File: src/rtl/bcd_ctrl_pkg.sv
// Shared types and helpers for the BCD count sequencer.
// State enum, direction codes, digit limit, BCD validity check.
package bcd_ctrl_pkg;

    typedef enum logic [1:0] {
        S_IDLE,
        S_RUN,
        S_DONE
    } state_t;

    localparam logic DIR_UP   = 1'b1;
    localparam logic DIR_DOWN = 1'b0;

    localparam logic [3:0] BCD_MAX = 4'd9;

    // Callers zero-extend their vector; padding nibbles are valid.
    function automatic logic bcd_valid(input logic [63:0] v);
        logic ok;
        ok = 1'b1;
        for (int i = 0; i < 16; i++) begin
            if (v[4*i +: 4] > BCD_MAX) ok = 1'b0;
        end
        return ok;
    endfunction

endpackage

File: src/rtl/bcd_digit.sv
// One BCD digit of the ripple counter: load, step up/down with carry.
// Ports: clk, reset (async low), en, dir, cin, ld, d -> cout, nxt, q.
module bcd_digit
    import bcd_ctrl_pkg::*;
(
    input  logic       clk,
    input  logic       reset,
    input  logic       en,
    input  logic       dir,
    input  logic       cin,
    input  logic       ld,
    input  logic [3:0] d,
    output logic       cout,
    output logic [3:0] nxt,
    output logic [3:0] q
);

    // nxt is the value this digit takes if the chain steps now.
    always_comb begin
        nxt  = q;
        cout = 1'b0;
        if (cin) begin
            unique case (dir)
                DIR_UP: begin
                    if (q == BCD_MAX) begin
                        nxt  = 4'd0;
                        cout = 1'b1;
                    end else begin
                        nxt = q + 4'd1;
                    end
                end
                DIR_DOWN: begin
                    if (q == 4'd0) begin
                        nxt  = BCD_MAX;
                        cout = 1'b1;
                    end else begin
                        nxt = q - 4'd1;
                    end
                end
                default: nxt = q;
            endcase
        end
    end

    always_ff @(posedge clk or negedge reset) begin
        if (!reset) begin
            q <= 4'd0;
        end else if (ld) begin
            q <= d;
        end else if (en) begin
            q <= nxt;
        end
    end

endmodule

File: src/rtl/bcd_count_sequencer.sv
// Command-driven, prescaled BCD up/down counter with run/done control.
// Ports: cmd_* handshake, abort -> count, busy, done, err, cmd_ready.
module bcd_count_sequencer
    import bcd_ctrl_pkg::*;
#(
    parameter int DIGITS   = 2,
    parameter int STEP_DIV = 4
) (
    input  logic              clk,
    input  logic              reset,
    input  logic              cmd_valid,
    output logic              cmd_ready,
    input  logic              cmd_dir,
    input  logic              cmd_load,
    input  logic [4*DIGITS-1:0] cmd_start,
    input  logic [4*DIGITS-1:0] cmd_target,
    input  logic              abort,
    output logic [4*DIGITS-1:0] count,
    output logic              busy,
    output logic              done,
    output logic              err
);

    localparam int W  = 4 * DIGITS;
    localparam int PW = (STEP_DIV > 1) ? $clog2(STEP_DIV) : 1;
    localparam logic [PW-1:0] PRE_LAST = PW'(STEP_DIV - 1);

    state_t         state;
    state_t         state_n;
    logic [PW-1:0]  pre;
    logic           dir_q;
    logic [W-1:0]   target_q;
    logic [W-1:0]   nxt_cnt;
    logic [W-1:0]   start_val;
    logic           cmd_ok;
    logic           accept;
    logic           load_en;
    logic           step;
    logic           err_q;
    logic [DIGITS:0] c;

    assign cmd_ok = bcd_valid(64'(cmd_target)) &&
                    (!cmd_load || bcd_valid(64'(cmd_start)));
    assign start_val = cmd_load ? cmd_start : count;
    assign accept    = cmd_valid && (state == S_IDLE);

    assign cmd_ready = (state == S_IDLE);
    assign busy      = (state == S_RUN);
    assign done      = (state == S_DONE);
    assign err       = err_q;

    assign c[0] = 1'b1;

    for (genvar i = 0; i < DIGITS; i++) begin : g_dig
        bcd_digit u_dig (
            .clk   (clk),
            .reset (reset),
            .en    (step),
            .dir   (dir_q),
            .cin   (c[i]),
            .ld    (load_en),
            .d     (cmd_start[4*i +: 4]),
            .cout  (c[i+1]),
            .nxt   (nxt_cnt[4*i +: 4]),
            .q     (count[4*i +: 4])
        );
    end

    always_comb begin
        state_n = state;
        load_en = 1'b0;
        step    = 1'b0;
        unique case (state)
            S_IDLE: begin
                if (accept && cmd_ok) begin
                    load_en = cmd_load;
                    state_n = (start_val == cmd_target) ? S_DONE : S_RUN;
                end
            end
            S_RUN: begin
                // Abort outranks a step landing on the same edge.
                if (abort) begin
                    state_n = S_IDLE;
                end else if (pre == PRE_LAST) begin
                    step = 1'b1;
                    if (nxt_cnt == target_q) state_n = S_DONE;
                end
            end
            S_DONE: state_n = S_IDLE;
            default: state_n = S_IDLE;
        endcase
    end

    always_ff @(posedge clk or negedge reset) begin
        if (!reset) begin
            state    <= S_IDLE;
            pre      <= '0;
            dir_q    <= DIR_UP;
            target_q <= '0;
            err_q    <= 1'b0;
        end else begin
            state <= state_n;
            err_q <= accept && !cmd_ok;
            if (accept && cmd_ok) begin
                dir_q    <= cmd_dir;
                target_q <= cmd_target;
                pre      <= '0;
            end else if (state == S_RUN) begin
                pre <= (pre == PRE_LAST) ? '0 : pre + PW'(1);
            end
        end
    end

endmodule

File: config.mk
export PLATFORM = asap7
export DESIGN_NAME = bcd_count_sequencer
export DESIGN_NICKNAME = d
export VERILOG_FILES = /design/src/rtl/bcd_ctrl_pkg.sv /design/src/rtl/bcd_digit.sv /design/src/rtl/bcd_count_sequencer.sv
export SDC_FILE = /design/constraint.sdc
export NUM_CORES = 1
export LEC_CHECK = 0
export BUFFER_PORTS_ARGS = -buffer_cell BUFx2_ASAP7_75t_R
export CORE_ASPECT_RATIO = 1.75
export CORE_MARGIN = 1.5
export CORE_UTILIZATION = 40
export CORNER = BC
export DETAILED_ROUTE_END_ITERATION = 7
export PLACE_DENSITY = 0.72
export SYNTH_ARGS = -nofsm -noshare
export SYNTH_HDL_FRONTEND = slang
export SYNTH_HIERARCHICAL = 1
export SYNTH_MINIMUM_KEEP_SIZE = 0
export SYNTH_SLANG_ARGS = --single-unit
File: constraint.sdc
# times in ps, capacitances in fF
create_clock -name clk -period 440 [get_ports clk]
set_input_delay 44 -clock clk [delete_from_list [all_inputs] [get_ports clk]]
set_output_delay 44 -clock clk [all_outputs]
set_load 0.5 [all_outputs]
Word level (Yosys, flattened, before mapping)

Cells that the tools add are included.

Word-level logic and storage cells: 73
Bits in registers: 22
Bits of input ports: 22

Add/sub/neg operators: 5
Bitwise gates (word level): 1
Muxes and demuxes: 33
Equal/unequal tests: 10
Reductions and logical operators: 13
$lt $le $gt $ge: 4

Operators with widths:

| operator                                                              | number |
|---|---|
| 4-bit 2-to-1 mux                                                      | 9 |
| 8-bit equality test                                                   | 2 |
| 4-bit greater-than comparator, second input constant                  | 4 |
| 2-bit 2-to-1 mux                                                      | 8 |
| 4-bit case mux with 2 select lines                                    | 2 |
| 1-bit 2-to-1 mux                                                      | 11 |
| 4-bit by 1-bit adder with 4-bit output, second input constant         | 2 |
| 4-bit equality test, second input constant                            | 2 |
| 4-bit zero test                                                       | 2 |
| 8-bit 2-to-1 mux                                                      | 1 |
| 4-bit by 1-bit subtractor with 4-bit output, second input constant    | 2 |
| 3-bit by 2-bit != test with 1-bit output, second input constant       | 2 |
| 2-bit equality test, second input constant                            | 2 |
| 1-bit logical AND                                                     | 4 |
| 2-bit case mux with 2 select lines                                    | 1 |
| 2-bit nonzero test                                                    | 2 |
| 3-bit AND reduction                                                   | 1 |
| 2-bit by 1-bit adder with 2-bit output, second input constant         | 1 |
| 2-bit by 1-bit equality test with 1-bit output, second input constant | 1 |
| 1-bit zero test                                                       | 2 |
| 2-bit zero test                                                       | 1 |
| 2-bit by 1-bit != test with 1-bit output, second input constant       | 1 |
| 1-bit case mux with 2 select lines                                    | 1 |
| 1-bit logical OR                                                      | 1 |
| 1-bit NOT                                                             | 1 |

Logic depth before layout (Yosys ltp)

Gate-level depths: netlist (run 1).

Word-level depth: 9
Depth in mapped cells: 13
Gate-level depth less buffers: 13

Modules after synthesis

The synthesis (run 1) kept the hierarchy.

Modules (own cells, without submodules):

| module              | area each (um^2) | cells an instance | instances | sequential area each (um^2) |
|---|---|---|---|---|
| bcd_digit           | 7.465            | 61                | 2         | 1.516 |
| bcd_count_sequencer | 14.216           | 103               | 1         | 5.307 |

Worst setup path after synthesis (run 1)

OpenSTA, ideal clock, no wires.

Path kind: register to register
Start point: register dir_q
End point: register state[0]
Arrival: 294.2 ps
Path buffers: 0
Setup slack: 140.1 ps
Stages on the path, launching flop included: 14
Clock period less this slack: 299.9 ps
Cells stage by stage: DFFASRHQNx1 > INVx1 > INVx1 > AND3x1 > OA21x2 > INVx1 > OR5x1 > AND3x1 > NOR2x1 > OA211x2 > AND4x1 > AND4x1 > INVx1 > AO32x1

Longest elaborated chain between the ends: 6
Elaborated cells between the ends (all ways): 8
Those cells by class: 2 x eq/ne; 4 x mux; 1 x bitwise; 1 x reduce/logical

RTL lines:

| what                                                   | RTL line                   | text |
|---|---|---|
| start, declared                                        | bcd_count_sequencer.sv:31  | `logic dir_q;` |
| start signal, assigned                                 | bcd_count_sequencer.sv:105 | `dir_q <= cmd_dir;` |
| 1-bit NOT                                              | -                          |  |
| 1-bit case mux with 2 select lines (*)                 | bcd_digit.sv:23            | `unique case (dir)` |
| named net c[1]                                         | bcd_count_sequencer.sv:40  | `logic [DIGITS:0] c;` |
| 4-bit 2-to-1 mux (*)                                   | bcd_digit.sv:22            | `if (cin) begin` |
| named net nxt_cnt[6]                                   | bcd_count_sequencer.sv:33  | `logic [W-1:0] nxt_cnt;` |
| 8-bit equality test (*)                                | bcd_count_sequencer.sv:86  | `if (nxt_cnt == target_q) state_n = S_DONE;` |
| 3-bit by 2-bit != test with 1-bit output (no line) (*) | -                          |  |
| 3-bit AND reduction (no line) (*)                      | -                          |  |
| end signal, assigned                                   | bcd_count_sequencer.sv:102 | `state <= state_n;` |
| end, declared                                          | bcd_count_sequencer.sv:28  | `state_t state;` |

The timed path passes the listed nets; every way through them passes the cells marked *.
A chain may end at the register's enable or synchronous reset.

Worst setup path in the final report (run 1)

Same ends and word-level chain as after synthesis.

==> results of run 1 <==
==> power by group <==
group          leakage [nW]  internal (mW)  total [mW]  switching [mW]
clock                 0.228         0.0165      0.0397          0.0231
sequential             2.61          0.108       0.167          0.0585
combinational          16.2          0.169       0.294           0.125
total                  19.0          0.294       0.501           0.206
==> cell type report <==
cell class / count / area share
clock buffer: 3 / 0.00904
inverter: 29 / 0.0422
multi-input combinational: 157 / 0.521
sequential: 22 / 0.246
tap: 82 / 0.0706
tie: 29 / 0.0375
timing repair buffer: 34 / 0.0736
==> how the worst min path moves through the flow <==
stage                              to  slack, ps        start  cells after the start
after floorplan                 dir_q         18        reset                      0
after CTS                      pre[0]         13        reset                      1
after detailed placement  target_q[0]         50  target_q[0]                      2
final                          pre[0]         12        reset                      1
after global routing              err         13    cmd_valid                      2
after global placement    target_q[0]         50  target_q[0]                      2
==> per-layer routing <==
| layer | share of wire | wire length [um] | up-vias |
|---|---|---|---|
| M6 | 0 | 0 | 0 |
| M4 | 0.081 | 51 | 17 |
| M5 | 0.029 | 18 | 0 |
| M2 | 0.34 | 212 | 1208 |
| M3 | 0.55 | 343 | 133 |
| M7 | 0 | 0 | - |
| M1 | - | - | 827 |
==> registers in the layout, indices dropped and copies added (netlist names) <==
register,count
g_dig.u_dig/q,8
target_q,8
pre,2
state,2
dir_q,1
err,1
==> through the flow <==
stage          utilization  cells
2_1_floorplan            -    247
3_3_place_gp         0.476    353
3_5_place_dp         0.476    353
4_1_cts              0.480    356
5_1_grt              0.480    356
6_report             0.480    356
==> worst max-delay path, delay by kind of cell, from the launching register on <==
family	cells	cell delay (ps)
simple gates	6	131
buf+inv	4	81
compound gates	3	70
flops	1	40
==> flow_summary.yaml, run 1 <==
die:
  die_x_um: 9.41
  rows: 41
  die_area_um2: 134
  core_region_area_um2: 70.5
  io_pins: 34
  die_h_um: 14.2
  start_util: 0.408
timing:
  fin_setup_tns_ps: 0
  post-route-period-util: 0.750
  setup_viol: 0
  skew_ps: 1.67
  fmax_ghz: 3.03
  slew_violations: 0
  rsz0062_at_grt: "false"
  worst_slack_ps: 110
  worst_hold_slack_ps: 12.4
  period_minus_slack_ps: 330
  finalHoldViolations: 0
  worst_pin_slew_ps: 84.9
  maxSlewHeadroom: 0.735
finish:
  fill_cells: 398
  syn_to_final_growth_pct: 17.6
  final_cell_mix: "BUFx2 (33), TIEHIx1 (29), INVx1 (22), DFFASRHQNx1 (22), OA21x2 (19)"
  fin_nets: 298
  stdcell_area_um2: 33.9
  seq_area_um2: 8.34
  antenna_cells: 0
  drive_gt1_frac: 0.431
  multi_input_area_um2: 17.6
  mostFrequentLayoutCell: "BUFx2"
setup_path:
  reg2reg_depth: 13
  required_ps: 476
  r2r-end: "state[0]"
  cp_max_fo: 12
  critPathLaunchType: "flop"
  worstPathCellList: "INVx1, INVx1, AND3x1, OA21x2, INVx1, OR5x1, AND3x1, NOR2x1, OA211x2, AND4x1, AND4x1, INVx1, AO32x1"
  end_kind: "flop"
  r2r_setup_slack_ps: 110
  r2r-start: "dir_q"
  crit_path_end: "state[0]"
  slowest_stage: "DFFASRHQNx1"
  crit_start: "dir_q"
  arrival_ps: 366
  cpPeakStageDelay_ps: 40
  path_common_cell: "INVx1"
  path_class: "flop to flop"
min_path:
  holdCritPathClass: "input port to async pin"
global_route:
  grt_overflow: 0
  busiest_layer: "M3"
  m4_usage: 0.0141
  grt_pass1_wl_um: 992
  grt.m2_usage: 0.114
  grt_start_max_net_pins: 23
  first_global_vias: 2019
  grt_use_total: 0.0585
  grt_util_m3: 0.135
pwr:
  p_leak_nw: 19.0
  total_power_mw: 0.501
  power_density_mw_per_mm2: 14800
  ir_worst_vdd_v: 0.00279
logic_synthesis:
  netlist_instances: 221
  yosysWarnings: 34
  synth_area_um2: 28.8
  syn_area_per_cell_um2: 0.130
routing:
  avgViaCountPerCell: 6.14
  drc: 0
  routed_wl_um: 626
  wire_per_inst_um: 1.76
  firstDrtPassIters: 3
  ant_nets: 0
  drtIter0Drc: 44
  via_count: 2185
cts:
  clockBufferDepth: 2
  postCtsSetupRepairBufs: 0
  hold_buffers: 0
  clk-insertion-delay-late_ps: 39
  cts.clk_slew.worst_paths_ps: 18
  cts_tree: "built"
  cts_max_level: 1
  cts.sinks: 22
  numCtsBuffers: 3
  cts_root_buf: "BUFx4"
  ctsResizeCount: 0
placed_design:
  place_area_um2: 33.5
  post-place-ws_ps: 113
  gp_congestion: 0.550
  port_buffers: 33
  dpl.hpwl_um: 513
run:
  maxCapViolations: 0
run_status:
  status: "finished clean"
Power figures use the tool's default switching activity.
==> inputs of run 2 (changes only) <==
- PLACE_DENSITY: 0.72 -> 0.74
- clock period: 440 -> 270 ps (I/O delays scaled with it)
==> run 2 against run 1 <==
  * The flow now finishes with violations (negative setup slack)
  * Sequential share of layout area is 1.7 points lower
  * Cell area increased by 7.4%
  * Core utilization increased by 3.5 points
  * Flip-flop and latch count unchanged
  * Combinational power rose by 99%
  * Die area is the same
  * Non-clock buffer count up 26
  * Critical path type unchanged
==> flow_summary.yaml, run 2 (synthesis results as in run 1) <==
routing:
  wire_per_inst_um: 1.69
  wl_m4_um: 44
  m3WireLength_um: 364
  avgViaCountPerCell: 5.90
  routed_wl_um: 648
  drtIter0Drc: 21
  ant_nets: 0
  firstDrtPassIters: 2
  via_count: 2261
  drc: 0
  wl_m2_um: 218
cts:
  cts_max_level: 1
  cts_root_buf: "BUFx4"
  clockBufferDepth: 2
  clk-insertion-delay-late_ps: 40
  numCtsBuffers: 3
  cts_tree: "built"
  cts.sinks: 22
  cts.clk_slew.worst_paths_ps: 19
die:
  core_region_area_um2: 70.5
  start_util: 0.408
  die_x_um: 9.41
  io_pins: 34
  die_h_um: 14.2
  rows: 41
  die_area_um2: 134
run_status:
  violations: "negative setup slack"
  status: "finished, violations left"
timing:
  post-route-period-util: 1.01
  slew_violations: 0
  period_minus_slack_ps: 273
  setup_viol: 2
  maxSlewHeadroom: 0.769
  worst_pin_slew_ps: 73.9
  finalHoldViolations: 0
  fmax_ghz: 3.66
  worst_hold_slack_ps: 1.99
  skew_ps: 2.21
  worst_slack_ps: -3.14
  fin_setup_tns_ps: -6.21
  rsz0062_at_grt: "true"
min_path:
  min_to: "target_q[4]"
  min_from: "cmd_target[4]"
  whs_path_depth: 2
  holdCritPathClass: "input port to flop"
setup_path:
  end_kind: "flop"
  path_class: "flop to flop"
  required_ps: 306
  arrival_ps: 309
  r2r-end: "state[0]"
  r2r-start: "g_dig[0].u_dig/q[0]"
  r2r_setup_slack_ps: -3
  crit_family: "compound AO/OA/AOI/OAI gates"
  path_common_cell: "AND4x1"
  crit_start: "g_dig[0].u_dig/q[0]"
  critPathLaunchType: "flop"
  slowest_stage: "DFFASRHQNx1"
  cpPeakStageDelay_ps: 60
  cp_num_buf_inv: 3
  worstPathCellList: "INVx4, AND3x1, OA21x2, BUFx3, XNOR2x2, XOR2x2, OA211x2, AND4x1, AND4x1, INVx1, AO32x1"
  reg2reg_depth: 11
  cp_max_fo: 5
finish:
  fin_nets: 324
  syn_to_final_growth_pct: 26.3
  seq_area_um2: 8.34
  final_util: 0.515
  stdcell_area_um2: 36.3
  reg_top3: "g_dig.u_dig/q: 8 flops, target_q: 8 flops"
  mostFrequentLayoutCell: "BUFx2"
  final_cell_mix: "BUFx2 (37), TIEHIx1 (29), BUFx3 (23), DFFASRHQNx1 (22), OA21x2 (19)"
  fill_cells: 421
  layoutNonFillerInstCount: 383
  antenna_cells: 0
  drive_gt1_frac: 0.495
  multi_input_area_um2: 17.6
run:
  maxCapViolations: 0
placed_design:
  place_area_um2: 35.1
  gp_congestion: 0.545
  dpl.hpwl_um: 539
  dp_cells: 370
  post-place-ws_ps: 0.323
  port_buffers: 33
global_route:
  grt_start_max_net_pins: 23
  grt_use_total: 0.0599
  first_global_vias: 2132
  grt_overflow: 0
  grt_pass1_wl_mm: 1.01
pwr:
  power_density_mw_per_mm2: 24900
  p_leak_nw: 21.3
  ir_worst_vdd_v: 0.00549
  total_power_mw: 0.904
-- run 2: what timing repair did --
item,CTS,global route
setup buffers,1,4
hold buffers,3,1
endpoints found under the hold margin,23,1
pin swaps,2,2
setup endpoints to repair,2,2
resized for setup,0,1
-- run 2: power breakdown --
part	total [mW]	internal [mW]	switching, mW
Combinational	0.584	0.329	0.255
Sequential	0.236	0.176	0.0595
Clock	0.0835	0.0434	0.0401
-- run 2: how the worst max path moves through the flow --
stage,cells past startpoint,slack (ps),endpoint
after global routing,11,-9,state[1]
final,11,-3,state[0]
after detailed placement,11,0.3,state[0]
after floorplan,12,0.7,state[0]
after global placement,11,3,state[1]
after CTS,12,-2,state[1]
-- run 2: layout make-up --
class                      count  area share
clock buffer                   4      0.0132
inverter                      29      0.0421
multi-input combinational    157       0.485
sequential                    22       0.229
tap                           82      0.0658
tie                           29      0.0349
timing repair buffer          60       0.130
-- run 2: metal layers --
layer / GRT usage / share of wire / up-vias
M1: - / - / 883
M2: 0.113 / 0.34 / 1234
M3: 0.141 / 0.56 / 122
M4: 0.0116 / 0.068 / 22
M5: 0.0227 / 0.032 / 0
M6: 0 / 0 / 0
M7: 0 / 0 / -
